<file path="src/rtl/zero_compress_32to16.sv">
// Purpose: narrow 2*OUT_W-bit words to OUT_W-bit beats; a word with a zero upper half goes out as one compressed beat.
// Latency: first beat is valid one cycle after the word is accepted; full words take a second beat.
// Backpressure: out_ready low holds the current beat stable; in_ready is high only in IDLE and ignores out_ready.
module zero_compress_32to16 #(
    parameter int OUT_W = 16,
    parameter int CNT_W = 16
) (
    input  logic                 clk,
    input  logic                 rst,
    input  logic                 in_valid,
    output logic                 in_ready,
    input  logic [2*OUT_W-1:0]   in_data,
    output logic                 out_valid,
    input  logic                 out_ready,
    output logic [OUT_W-1:0]     out_data,
    output logic                 out_first,
    output logic                 out_last,
    output logic                 out_compressed,
    output logic [CNT_W-1:0]     cnt_comp,
    output logic [CNT_W-1:0]     cnt_full
);

    typedef enum logic [1:0] {
        IDLE    = 2'd0,
        SEND_LO = 2'd1,
        SEND_HI = 2'd2
    } state_t;

    localparam logic [CNT_W-1:0] CNT_MAX = {CNT_W{1'b1}};
    localparam logic [CNT_W-1:0] CNT_ONE = CNT_W'(1);

    state_t               state;
    logic [2*OUT_W-1:0]   word_reg;
    logic                 zflag;

    // Upper half of the incoming word is zero: the receiver can rebuild it by zero extension.
    logic                 in_upper_zero;
    assign in_upper_zero = (in_data[2*OUT_W-1:OUT_W] == '0);

    // Single FSM: captures the word, sequences beats, keeps statistics; all outputs are registered
    // so they depend only on state and word_reg and cannot glitch during a stall.
    always_ff @(posedge clk or posedge rst) begin
        if (rst) begin
            state          <= IDLE;
            word_reg       <= '0;
            zflag          <= 1'b0;
            cnt_comp       <= '0;
            cnt_full       <= '0;
            in_ready       <= 1'b1;
            out_valid      <= 1'b0;
            out_data       <= '0;
            out_first      <= 1'b0;
            out_last       <= 1'b0;
            out_compressed <= 1'b0;
        end else begin
            case (state)
                IDLE: begin
                    // in_ready is high in this state, so in_valid alone completes the handshake.
                    if (in_valid) begin
                        word_reg       <= in_data;
                        zflag          <= in_upper_zero;
                        state          <= SEND_LO;
                        in_ready       <= 1'b0;
                        out_valid      <= 1'b1;
                        out_data       <= in_data[OUT_W-1:0];
                        out_first      <= 1'b1;
                        out_last       <= in_upper_zero;
                        out_compressed <= in_upper_zero;
                    end
                end

                SEND_LO: begin
                    if (out_ready) begin
                        if (zflag) begin
                            // Compressed word finished with this single beat.
                            if (cnt_comp != CNT_MAX) begin
                                cnt_comp <= cnt_comp + CNT_ONE;
                            end
                            state          <= IDLE;
                            in_ready       <= 1'b1;
                            out_valid      <= 1'b0;
                            out_data       <= '0;
                            out_first      <= 1'b0;
                            out_last       <= 1'b0;
                            out_compressed <= 1'b0;
                        end else begin
                            // Low half delivered; present the upper half next.
                            state          <= SEND_HI;
                            out_data       <= word_reg[2*OUT_W-1:OUT_W];
                            out_first      <= 1'b0;
                            out_last       <= 1'b1;
                            out_compressed <= 1'b0;
                        end
                    end
                end

                SEND_HI: begin
                    if (out_ready) begin
                        if (cnt_full != CNT_MAX) begin
                            cnt_full <= cnt_full + CNT_ONE;
                        end
                        state          <= IDLE;
                        in_ready       <= 1'b1;
                        out_valid      <= 1'b0;
                        out_data       <= '0;
                        out_first      <= 1'b0;
                        out_last       <= 1'b0;
                        out_compressed <= 1'b0;
                    end
                end

                default: begin
                    // Unreachable encoding: fall back to a clean idle.
                    state          <= IDLE;
                    in_ready       <= 1'b1;
                    out_valid      <= 1'b0;
                    out_data       <= '0;
                    out_first      <= 1'b0;
                    out_last       <= 1'b0;
                    out_compressed <= 1'b0;
                end
            endcase
        end
    end

endmodule

</file>
<file path="config.mk">
export PLATFORM = asap7
export DESIGN_NAME = zero_compress_32to16
export DESIGN_NICKNAME = d
export VERILOG_FILES = /design/src/rtl/zero_compress_32to16.sv
export SDC_FILE = /design/constraint.sdc
export NUM_CORES = 1
export LEC_CHECK = 0
export ABC_CLOCK_PERIOD_IN_PS = 280
export BUFFER_PORTS_ARGS = -buffer_cell BUFx2_ASAP7_75t_R
export CORE_MARGIN = 2
export CORE_UTILIZATION = 35
export CORNER = BC
export DETAILED_ROUTE_END_ITERATION = 6
export HOLD_SLACK_MARGIN = 12.0
export PLACE_DENSITY = 0.57
export SETUP_SLACK_MARGIN = 2.0
export SLEW_MARGIN = 20
export SYNTH_ARGS = -nofsm -noshare
export SYNTH_HDL_FRONTEND = slang
export SYNTH_SLANG_ARGS = --single-unit
</file>
<file path="constraint.sdc">
# times in ps, capacitances in fF
create_clock -name clk -period 280 [get_ports clk]
set_input_delay 28 -clock clk [delete_from_list [all_inputs] [get_ports clk]]
set_output_delay 28 -clock clk [all_outputs]
set_load 0.5 [all_outputs]
</file>
# Word-level counts from Yosys, hierarchy flattened
# Index checks and enable logic that the tools add are counted.
# totals
ff_bits,88
in_bits,36
output_inout_bits,53
word_cells,57
# classes
addsub,2
eq_ne,9
muxes,26
n_reduce_logical,9
# op_table
operator,n
16-bit two-way mux,4
16-bit one-hot mux with 3 select lines,1
16-bit by 1-bit adder with 16-bit output (second input constant),2
16-bit inequality test (second input constant),2
16-bit zero test,1
1-bit two-way mux,11
1-bit one-hot mux with 3 select lines,3
2-bit two-way mux,4
2-bit inequality test (second input constant),4
4-bit AND reduction,2
2-bit one-hot mux with 3 select lines,1
3-bit AND reduction,2
1-bit one-hot mux with 2 select lines,2
2-bit AND reduction,2
2-bit by 1-bit equality test with 1-bit output (second input constant),1
2-bit equality test (second input constant),1
2-bit zero test,1
2-bit by 1-bit inequality test with 1-bit output (second input constant),1
2-bit OR reduction,1

# Longest topological paths before layout
# Gate-level depths: netlist (run 1).
# depth
word_depth,4
ltp_mapped,8
mapped_depth_nobuf,5

# Least setup slack after synthesis (run 1)
# OpenSTA, ideal clock, no wires.
# synth_path
path_kind,register to register
start,register cnt_full[1]
end,register cnt_full[14]
setup_ps,15.2
arrival_ps,201.8
t_required_ps,264.8
path_slack_ps,63.0
stages_incl_launch_ff,6
n_path_buf,0
synth_period_minus_slack_ps,217.0
path_cell_list,DFFASRHQNx1 > OR4x2 > OR5x1 > OR2x2 > OR5x1 > XNOR2x1
# synth_between
elab_chain_cells,2
elab_cells_between_ends,3
classes_between,add/sub: 1; eq/ne: 1; reduce/logical: 1
# synth_lines
element,line_no,text
start: declaration,20,output logic [CNT_W-1:0] cnt_full
start signal: assignment,100,cnt_full <= cnt_full + CNT_ONE;
"parallel branches: the longest is 2 deep, another holds 16-bit by 1-bit adder with 16-bit output",n/a,
# Parallel ways; which one is timed is not known.
# A chain may end at the register's enable or synchronous reset.

# Final worst setup path (run 1)
# Same ends and word-level chain as after synthesis.

==> results of run 1 <==
-- where the power goes --
| part | internal, µW | switching, µW |
|---|---|---|
| registers | 547 | 77.3 |
| clock network | 134 | 126 |
| logic | 407 | 324 |
-- cell type report --
type,count,area (µm²),share of cell area
timing repair buffer,142,10.4,0.154
clock buffer,15,1.62,0.0240
tap,86,2.51,0.0371
inverter,75,3.32,0.0492
multi-input combinational,179,19.7,0.291
tie,71,3.11,0.0460
sequential,71,26.9,0.398
-- cell usage in the layout (no fill, tap or decap), types with 3 or more instances in the layout --
cell	count
AO21x1	3
OR2x2	22
BUFx2	143
AND3x1	3
BUFx4	9
OAI21x1	7
NAND2x1	7
AO221x1	16
BUFx3	3
AND2x2	8
INVx1	73
OR5x1	7
AND4x1	3
TIEHIx1	71
XNOR2x2	19
OR4x1	14
OR3x2	3
OR3x1	14
XNOR2x1	3
NOR2x1	9
DFFASRHQNx1	71
OA21x2	36
-- through the flow --
stage	setup slack [ps]	power, µW
after floorplan	63.0	1190
after global placement	57.6	1350
after detailed placement	56.0	1360
after CTS	52.0	1630
after global routing	46.1	1680
final	51.4	1620
-- metal layers --
layer	track usage	vias up
M3	0.0994	194
M2	0.121	2080
M1	-	1454
M5	0.0223	0
M6	0	0
M7	0	-
M4	0.0299	50
-- cells in the mapped netlist (3+ instances only) --
| cell type | number | area share |
|---|---|---|
| XNOR2x2 | 19 | 0.060 |
| NAND2x1 | 7 | 0.012 |
| OR2x2 | 22 | 0.038 |
| XNOR2x1 | 3 | 0.010 |
| DFFASRHQNx1 | 71 | 0.53 |
| OAI21x1 | 7 | 0.016 |
| OR3x2 | 3 | 0.0060 |
| OR4x1 | 14 | 0.028 |
| AND2x2 | 8 | 0.014 |
| OA21x2 | 36 | 0.072 |
| AND3x1 | 3 | 0.0052 |
| AO221x1 | 16 | 0.046 |
| OR3x1 | 14 | 0.024 |
| AO21x1 | 3 | 0.0052 |
| AND4x1 | 3 | 0.0060 |
| NOR2x1 | 9 | 0.016 |
| INVx1 | 74 | 0.064 |
| BUFx2 | 9 | 0.013 |
| OR5x1 | 7 | 0.016 |
-- worst max-delay path: stages (launching register included) --
cell and delay (ps):
DFFASRHQNx1 55, OR4x2 44, OR5x1 46, OR2x2 23, OR5x1 36, XNOR2x1 10
-- final timing paths --
path,startpoint,to,slack (ps),cells after the start
setup / recovery,cnt_full[1]$_DFFE_PP0P_,cnt_full[14]$_DFFE_PP0P_,51,5
hold / removal,rst,cnt_comp[11]$_DFFE_PP0P_,14,3
setup reg to reg,cnt_full[1]$_DFFE_PP0P_,cnt_full[14]$_DFFE_PP0P_,51,5
hold reg to reg,out_valid$_DFFE_PP0P_,out_valid$_DFFE_PP0P_,40,1
max in group asynchronous,rst,cnt_full[4]$_DFFE_PP0P_,181,4
min in group clk,in_valid,out_compressed$_DFFE_PP0P_,14,3
-- what timing repair did --
action / 4_1_cts / 5_1_grt
endpoints found under the setup margin: 0 / 0
endpoints found under the hold margin: 64 / 0
hold buffers: 51 / 0
-- cell families (layout without fill, tap and decap cells) --
group	count (synthesis)	in the layout	share of synthesized area
and+or+nand+nor	92	92	0.171
buffers and inverters	85	232	0.0800
DFF	71	71	0.531
AOI/OAI and AO/OA	65	65	0.147
xor gates and xnor gates	22	22	0.0705
other	1	71	0.000863
==> summary.md, run 1 <==
| Metric | Value |
|---|---|
| Status | `finished clean` |
| Final setup viols | `0` |
| Clk Latency, worst-skew pair | `46 ps` |
| Post-synth ARST share | `1.00` |
| Synth unique cells | `27` |
| RSZ-0062 raised after global routing | `false` |
| Worst hold path class | `primary input to async pin` |
| Fin crit share | `0.816` |
| Max VDD drop | `0.00530 V` |
| Post-CTS Repair Setup Buffers | `0` |
| Min Tclk post-route | `229 ps` |
| Post-synthesis cell count | `336` |
| Drt first-iter violations | `131` |
| DR pass1 iterations | `4` |
| Congestion Overflow GR | `0` |
| Sink Count | `71` |
| Vias in the first global route | `3465` |
| Share of cells above drive strength 1 | `0.448` |
| DRC errors left | `0` |
| CTS H-tree lvls | `3` |
| Num rows | `43` |
| Global-route wire length before repair | `1850 µm` |
| Die height | `16.0 µm` |
| Post-layout util | `0.488` |
| Maxcap violations | `0` |
| Most used flip-flop cell after synthesis | `DFFASRHQNx1` |
| Fill count | `728` |
| Register area share after synthesis | `0.531` |
| Pins Over Slew Limit | `0` |
| Slew headroom | `0.661` |
| Final Skew | `2.70 ps` |
| TritonCTS clock tree | `done` |
| Via count | `3778` |
| Clk slew on worst S/H paths | `16 ps` |
| ANT nets after route | `0` |
| Maximum clock frequency | `4370 MHz` |
| Slew @ Worst Pin | `109 ps` |
| Setup crit start kind | `flop` |
| Critical-path maximum fanout | `6` |
| Post-DP HPWL | `867 µm` |
| IO Pins | `89` |
| Die W | `16.0 µm` |
| Worst EP required | `312 ps` |
| Area Overhead vs Synth | `33.2%` |
| Via-per-instance ratio | `5.91` |
| Post_cts resized | `0` |
| Final hold vios | `0` |
| Cell Area, Synth | `50.7 µm²` |
| Total wire length | `1170 µm` |
| WL M2 | `464 µm` |
| Leak | `0.0324 µW` |
| WL/cell | `1.84 µm` |
| M4 WL post-DR | `129 µm` |
| Overall Global Routing Usage | `0.0553` |
| Starting Density | `0.366` |
| Critical path capture point type | `flop` |
| Num CTS Buffers | `9` |
| Pwr dens | `23900 nW/µm²` |
| Highest metal used | `M5` |
| CTS max path bufs | `2` |
| Dpl cell area | `62.2 µm²` |
| Final #Nets | `585` |
| Worst hold slack | `14.2 ps` |
| ANT cells | `0` |
| Setup TNS | `0 ps` |
| Number of synthesized register bits | `71` |
| IO buf count | `88` |
| Final Instance Count excl. Fillers | `639` |
| Yosys Warn Count | `1` |
| DIE AREA | `257 µm²` |
| Syn_area_per_cell | `0.151 µm²` |
| Core ar. | `139 µm²` |
| Largest net degree at the start of global routing | `33` |
| Design area | `67.5 µm²` |
| Clock root buffer | `BUFx4` |
| M3 Routed Length | `528 µm` |
| CP Class | `flop to flop` |
| Inst Count DP | `573` |
| Worst Path Arrival | `260 ps` |
| RePlAce Congestion | `0.536` |
Power figures use the tool's default switching activity.
==> run 2: changes to the inputs <==
--- a/config.mk
+++ b/config.mk
@@ -5,7 +5,7 @@
 export SDC_FILE = /design/constraint.sdc
 export NUM_CORES = 1
 export LEC_CHECK = 0
-export ABC_CLOCK_PERIOD_IN_PS = 280
+export ABC_CLOCK_PERIOD_IN_PS = 220
 export BUFFER_PORTS_ARGS = -buffer_cell BUFx2_ASAP7_75t_R
 export CORE_MARGIN = 2
 export CORE_UTILIZATION = 35
==> constraint.sdc (replaced) <==
# times in ps, capacitances in fF
create_clock -name clk -period 220 [get_ports clk]
set_input_delay 22 -clock clk [delete_from_list [all_inputs] [get_ports clk]]
set_output_delay 22 -clock clk [all_outputs]
set_load 0.5 [all_outputs]
==> run 2 against run 1 <==
  * Via count is 5.3% higher
  * Combinational power is 48% higher
  * Sequential share of layout area decreased by 2.3 points
  * Highest routed layer unchanged
==> summary.md, run 2 (synthesis gave the netlist of run 1 again) <==
| Metric | Value |
|---|---|
| Final Skew | `3.05 ps (+0.357 ps)` |
| Pint | `1490 µW (+37%)` |
| Pwr dens | `30600 nW/µm² (+28%)` |
| DR pass1 iterations | `4 (unchanged)` |
| Setup WS post-layout | `15.5 ps (-35.9 ps)` |
| Switch Pwr | `701 µW (+33%)` |
| R2R Setup Slk | `15 ps (-36 ps)` |
| Fin crit share | `0.930 (+0.113)` |
| Total wire length | `1230 µm (+4.4%)` |
| Inst Count DP | `597 (+4.2%)` |
| CP endpoint | `cnt_comp[13]$_DFFE_PP0P_` |
| Post-DP HPWL | `910 µm (+4.9%)` |
| ANT cells | `0 (unchanged)` |
| Status | `finished clean` |
| Most frequent cells in the layout | `167 x BUFx2, 73 x INVx1, 71 x DFFASRHQNx1, 71 x TIEHIx1, 36 x OA21x2` |
| Slew headroom | `0.653 (-0.00742)` |
| Post_cts resized | `0 (unchanged)` |
| Worst Path Arrival | `237 ps (-23 ps)` |
| Area Overhead vs Synth | `41.3%` |
| IO Pins | `89 (unchanged)` |
| Slew @ Worst Pin | `111 ps (+2.37 ps)` |
| Worst setup path start | `out_first$_DFFE_PP0P_` |
| Leak | `0.0361 µW (+11%)` |
| Die height | `16.0 µm (unchanged)` |
| Clock power share | `0.154 (-0.007)` |
| Congestion Overflow GR | `0 (unchanged)` |
| Maximum clock frequency | `4890 MHz (+12%)` |
| ANT nets after route | `0 (unchanged)` |
| Share of cells above drive strength 1 | `0.493 (+0.0449)` |
| Min Tclk post-route | `205 ps (-24.1 ps)` |
| TritonCTS clock tree | `done` |
| Max VDD drop | `0.00825 V (+56%)` |
| Critical-path maximum fanout | `12 (+6)` |
| IO buf count | `88 (unchanged)` |
| Clk Latency, worst-skew pair | `47 ps (about the same)` |
| Critical path capture point type | `flop` |
| Final #Nets | `634 (+8.4%)` |
| Num CTS Buffers | `9 (unchanged)` |
| Via count | `3977 (+5.3%)` |
| Setup TNS | `0 ps (unchanged)` |
| Core ar. | `139 µm² (unchanged)` |
| Die W | `16.0 µm (unchanged)` |
| Vias in the first global route | `3830 (+11%)` |
| Setup crit start kind | `flop` |
| Place WS | `18.0 ps (-38.0 ps)` |
| R2R Path Start | `out_first$_DFFE_PP0P_` |
| Sink Count | `71 (unchanged)` |
| Maxcap violations | `0 (unchanged)` |
| RSZ-0062 raised after global routing | `false` |
| Drt first-iter violations | `136 (+3.8%)` |
| Crit-path cells | `INVx3 > AND4x1 > OAI21x1 > OR5x1 > XNOR2x2` |
| Final setup viols | `0 (unchanged)` |
| DIE AREA | `257 µm² (unchanged)` |
| Overall Global Routing Usage | `0.0582 (+0.00295)` |
| Sequential power share | `0.351 (-0.035)` |
| WL/cell | `1.78 µm (-3.0%)` |
| Clock root buffer | `BUFx4` |
| Num rows | `43 (unchanged)` |
| Reg2Reg Depth | `5 (unchanged)` |
| WP buf/inv | `1 (+1)` |
| Comb pwr share | `0.495 (+0.042)` |
| CP delay by family, top | `simple AND/OR/NAND/NOR gates` |
| Sw Share | `0.320 (-0.00587)` |
| Pins Over Slew Limit | `0 (unchanged)` |
| Post-layout util | `0.517 (+0.0295)` |
| CP Class | `flop to flop` |
| Hold path cells | `4` |
| Post-CTS Repair Setup Buffers | `0 (unchanged)` |
| Worst EP required | `253 ps (-59 ps)` |
| Final hold vios | `0 (unchanged)` |
| Clk slew on worst S/H paths | `15 ps (about the same)` |
| Largest net degree at the start of global routing | `32 (-3.0%)` |
| RePlAce Congestion | `0.534 (-0.28%)` |
| Most common cell after layout, fill and taps aside | `BUFx2` |
| DRC errors left | `0 (unchanged)` |
| Global-route wire length before repair | `1940 µm (+4.8%)` |
| CP max stage delay | `49 ps (-6 ps)` |
| Final Instance Count excl. Fillers | `688 (+7.7%)` |
| CTS H-tree lvls | `3 (unchanged)` |
| Crit-path slowest cell | `DFFASRHQNx1` |
| Via-per-instance ratio | `5.78 (-2.2%)` |
| CTS max path bufs | `2 (unchanged)` |
| Starting Density | `0.366 (unchanged)` |
| Reg-to-Reg End | `cnt_comp[13]$_DFFE_PP0P_` |
| Worst hold path class | `primary input to flop` |
| Number of cells on the critical path | `5 (unchanged)` |
run 2: worst reg2reg max path, stage delays in order (launching register included):
cell,delay [ps]
DFFASRHQNx1,49
INVx3,15
AND4x1,33
OAI21x1,33
OR5x1,40
XNOR2x2,22
run 2: through the flow:
stage / hold slack (ps) / power, µW / cell area [µm²]
final: 14.7 / 2190 / 71.6
after global routing: 12.0 / 2280 / 71.6
after CTS: 12.1 / 2200 / 71.0
after detailed placement: 38.7 / 1790 / 64.4
after global placement: 38.2 / 1790 / 64.4
after floorplan: 26.6 / 1520 / 53.8
run 2: power by group through the flow:
| stage | combinational [µW] | clock [µW] | sequential [µW] |
|---|---|---|---|
| after floorplan | 729 | 0 | 792 |
| after global placement | 1010 | 0 | 780 |
| after detailed placement | 1010 | 0 | 782 |
| after CTS | 1090 | 340 | 770 |
| after global routing | 1140 | 356 | 777 |
| final | 1080 | 336 | 769 |
run 2: repair_timing:
item | in CTS | in global routing
setup endpoints to repair | 0 | 0
endpoints found under the hold margin | 62 | 8
hold buffers | 68 | 8
run 2: worst min-delay path by stage:
stage / to / from / slack (ps)
5_1_grt: out_data[13]$_DFFE_PP0P_ / in_data[13] / 12
6_report: out_data[13]$_DFFE_PP0P_ / in_data[13] / 15
2_1_floorplan: out_compressed$_DFFE_PP0P_ / in_valid / 27
3_3_place_gp: out_valid$_DFFE_PP0P_ / out_valid$_DFFE_PP0P_ / 38
3_5_place_dp: out_valid$_DFFE_PP0P_ / out_valid$_DFFE_PP0P_ / 39
4_1_cts: out_data[11]$_DFFE_PP0P_ / in_data[11] / 12
run 2: layer usage:
layer	share of wire	routed length [µm]	global-route usage	up-vias
M2	0.39	473	0.123	2155
M7	0	0	0	-
M3	0.47	573	0.111	218
M6	0	0	0	0
M5	0.045	55	0.0219	0
M1	-	-	-	1552
M4	0.10	123	0.0306	52
run 2: final cells by class:
cell class                 count  area [µm²]
clock buffer                  15        1.66
fill                         769        66.9
inverter                      75        3.32
multi-input combinational    179        19.7
sequential                    71        26.9
tap                           86        2.51
tie                           71        3.11
timing repair buffer         191        14.4
==> run 3: changes to the inputs <==
--- a/config.mk
+++ b/config.mk
@@ -5,7 +5,7 @@
 export SDC_FILE = /design/constraint.sdc
 export NUM_CORES = 1
 export LEC_CHECK = 0
-export ABC_CLOCK_PERIOD_IN_PS = 220
+export ABC_CLOCK_PERIOD_IN_PS = 230
 export BUFFER_PORTS_ARGS = -buffer_cell BUFx2_ASAP7_75t_R
 export CORE_MARGIN = 2
 export CORE_UTILIZATION = 35
==> constraint.sdc (replaced) <==
# times in ps, capacitances in fF
create_clock -name clk -period 230 [get_ports clk]
set_input_delay 23 -clock clk [delete_from_list [all_inputs] [get_ports clk]]
set_output_delay 23 -clock clk [all_outputs]
set_load 0.5 [all_outputs]
==> run 3 against run 2 <==
  * Highest routed layer unchanged
  * Maximum frequency down 3.6%
  * Largest power group unchanged
  * Flip-flop and latch count is the same
  * Sequential power fell by 4.6%
==> summary.md, run 3 (synthesis gave the netlist of run 1 again) <==
| Metric | Value |
|---|---|
| Cts hold-fix bufs | `53 (-22%)` |
| Num CTS Buffers | `9 (unchanged)` |
| Most common cell after layout, fill and taps aside | `BUFx2` |
| Most frequent cells in the layout | `145 x BUFx2, 73 x INVx1, 71 x DFFASRHQNx1, 71 x TIEHIx1, 36 x OA21x2` |
| Largest net degree at the start of global routing | `33 (+3.1%)` |
| Critical path capture point type | `flop` |
| Slew @ Worst Pin | `109 ps (-1.61 ps)` |
| Via count | `3909 (-1.7%)` |
| Maxcap violations | `0 (unchanged)` |
| DR pass1 iterations | `4 (unchanged)` |
| Setup TNS | `0 ps (unchanged)` |
| RSZ-0062 raised after global routing | `false` |
| Maximum clock frequency | `4720 MHz (-3.6%)` |
| Final #Nets | `609 (-3.9%)` |
| Critical-path maximum fanout | `8 (-4)` |
| Setup crit start kind | `flop` |
| HP Start | `in_data[22]` |
| WP buf/inv | `2 (+1)` |
| Hold path cells | `4 (unchanged)` |
| DRC errors left | `0 (unchanged)` |
| Sw Share | `0.320 (-0.000675)` |
| Final Skew | `3.57 ps (+0.515 ps)` |
| WL/cell | `1.83 µm (+2.6%)` |
| M4 WL post-DR | `137 µm (+11%)` |
| Fill count | `756 (-1.7%)` |
| Post_cts resized | `0 (unchanged)` |
| Reg2Reg Depth | `6 (+1)` |
| Min Tclk post-route | `212 ps (+7.53 ps)` |
| Reg-to-Reg End | `cnt_comp[6]$_DFFE_PP0P_` |
| WL M2 | `465 µm (-1.7%)` |
| Status | `finished clean` |
| Worst hold path class | `primary input to flop` |
| R2R Setup Slk | `18 ps (+2 ps)` |
| Overall Global Routing Usage | `0.0567 (-0.00153)` |
| Worst Path Arrival | `245 ps (+8 ps)` |
| IO Pins | `89 (unchanged)` |
| Pwr dens | `29200 nW/µm² (-4.6%)` |
| Starting Density | `0.366 (unchanged)` |
| Sequential power share | `0.361 (+0.010)` |
| Comb pwr share | `0.475 (-0.020)` |
| Worst hold slack | `14.5 ps (-0.273 ps)` |
| Die height | `16.0 µm (unchanged)` |
| Leak | `0.0346 µW (-4.2%)` |
| CP delay by family, top | `simple AND/OR/NAND/NOR gates` |
| Global-route wire length before repair | `1880 µm (-2.9%)` |
| Drt first-iter violations | `97 (-29%)` |
| Max VDD drop | `0.00684 V (-17%)` |
| Hold-critical path endpoint | `word_reg[22]$_DFFE_PP0P_` |
| Worst EP required | `263 ps (+10 ps)` |
| Post-CTS Repair Setup Buffers | `0 (unchanged)` |
| RePlAce Congestion | `0.534 (about the same)` |
| Die W | `16.0 µm (unchanged)` |
| Pint | `1380 µW (-7.1%)` |
| R2R Path Start | `out_first$_DFFE_PP0P_` |
| Final hold vios | `0 (unchanged)` |
| Fin crit share | `0.922 (-0.00769)` |
| Switch Pwr | `649 µW (-7.4%)` |
| Crit-path slowest cell | `DFFASRHQNx1` |
| Num rows | `43 (unchanged)` |
| CTS H-tree lvls | `3 (unchanged)` |
| TritonCTS clock tree | `done` |
| Vias in the first global route | `3649 (-4.7%)` |
| Sink Count | `71 (unchanged)` |
| M3 Routed Length | `556 µm (-3.0%)` |
| Pins Over Slew Limit | `0 (unchanged)` |
| Clock power share | `0.164 (+0.010)` |
| CP Class | `flop to flop` |
| CTS max path bufs | `2 (unchanged)` |
| Clk Latency, worst-skew pair | `47 ps (about the same)` |
| CP max stage delay | `49 ps (about the same)` |
| ANT nets after route | `0 (unchanged)` |
| Crit-path cells | `INVx3 > AND4x1 > OAI21x1 > BUFx3 > OR4x1 > XNOR2x2` |
| DIE AREA | `257 µm² (unchanged)` |
| Share of cells above drive strength 1 | `0.470 (-0.0238)` |
| Total wire length | `1210 µm (-1.5%)` |
| Final setup viols | `0 (unchanged)` |
| Slew headroom | `0.658 (+0.00502)` |
| Congestion Overflow GR | `0 (unchanged)` |
| Clk slew on worst S/H paths | `16 ps (about the same)` |
| Area Overhead vs Synth | `37.4%` |
| Via-per-instance ratio | `5.91 (+2.3%)` |
| ANT cells | `0 (unchanged)` |
| Clock root buffer | `BUFx4` |
| IO buf count | `88 (unchanged)` |
| Core ar. | `139 µm² (unchanged)` |
| Post-DP HPWL | `896 µm (-1.5%)` |
-- run 3: cell type report --
type / instances / area, µm² / share of cell area
multi-input combinational: 179 / 19.7 / 0.282
tap: 86 / 2.51 / 0.0360
inverter: 75 / 3.32 / 0.0477
tie: 71 / 3.11 / 0.0446
clock buffer: 13 / 1.68 / 0.0241
sequential: 71 / 26.9 / 0.386
timing repair buffer: 166 / 12.5 / 0.179
-- run 3: routing by layer --
metal	share of wire	track usage
M4	0.11	0.0315
M3	0.46	0.106
M5	0.040	0.0218
M6	0	0
M2	0.39	0.120
M7	0	0
-- run 3: power by group through the flow --
stage	sequential (µW)	clock (µW)	combinational, µW
detailed placement	746	0	954
global placement	743	0	952
global route	742	354	1020
finish	734	332	965
floorplan	758	0	697
CTS	735	338	978
-- run 3: metrics by stage --
stage / cell area (µm²) / total power, µW / util / worst slack (ps) / instances
after global routing: 69.7 / 2120 / 0.503 / 10.7 / 661
after global placement: 63.8 / 1690 / 0.461 / 23.4 / 591
final: 69.7 / 2030 / 0.503 / 17.9 / 661
after floorplan: 53.8 / 1450 / - / 13.0 / 406
after detailed placement: 63.8 / 1700 / 0.461 / 20.8 / 591
after CTS: 69.4 / 2050 / 0.501 / 18.6 / 657
-- run 3: worst register-to-register path, stage delays in order (launching register included) --
cell	delay (ps)
DFFASRHQNx1	49
INVx3	15
AND4x1	33
OAI21x1	25
BUFx3	26
OR4x1	30
XNOR2x2	21
-- run 3: worst max-delay path by stage --
stage	start	endpoint	cells after the start
6_report	out_first$_DFFE_PP0P_	cnt_comp[6]$_DFFE_PP0P_	6
3_3_place_gp	cnt_full[3]$_DFFE_PP0P_	cnt_full[14]$_DFFE_PP0P_	5
3_5_place_dp	out_first$_DFFE_PP0P_	cnt_comp[3]$_DFFE_PP0P_	6
5_1_grt	out_first$_DFFE_PP0P_	cnt_comp[3]$_DFFE_PP0P_	6
4_1_cts	out_first$_DFFE_PP0P_	cnt_comp[3]$_DFFE_PP0P_	6
2_1_floorplan	cnt_full[1]$_DFFE_PP0P_	cnt_full[14]$_DFFE_PP0P_	5
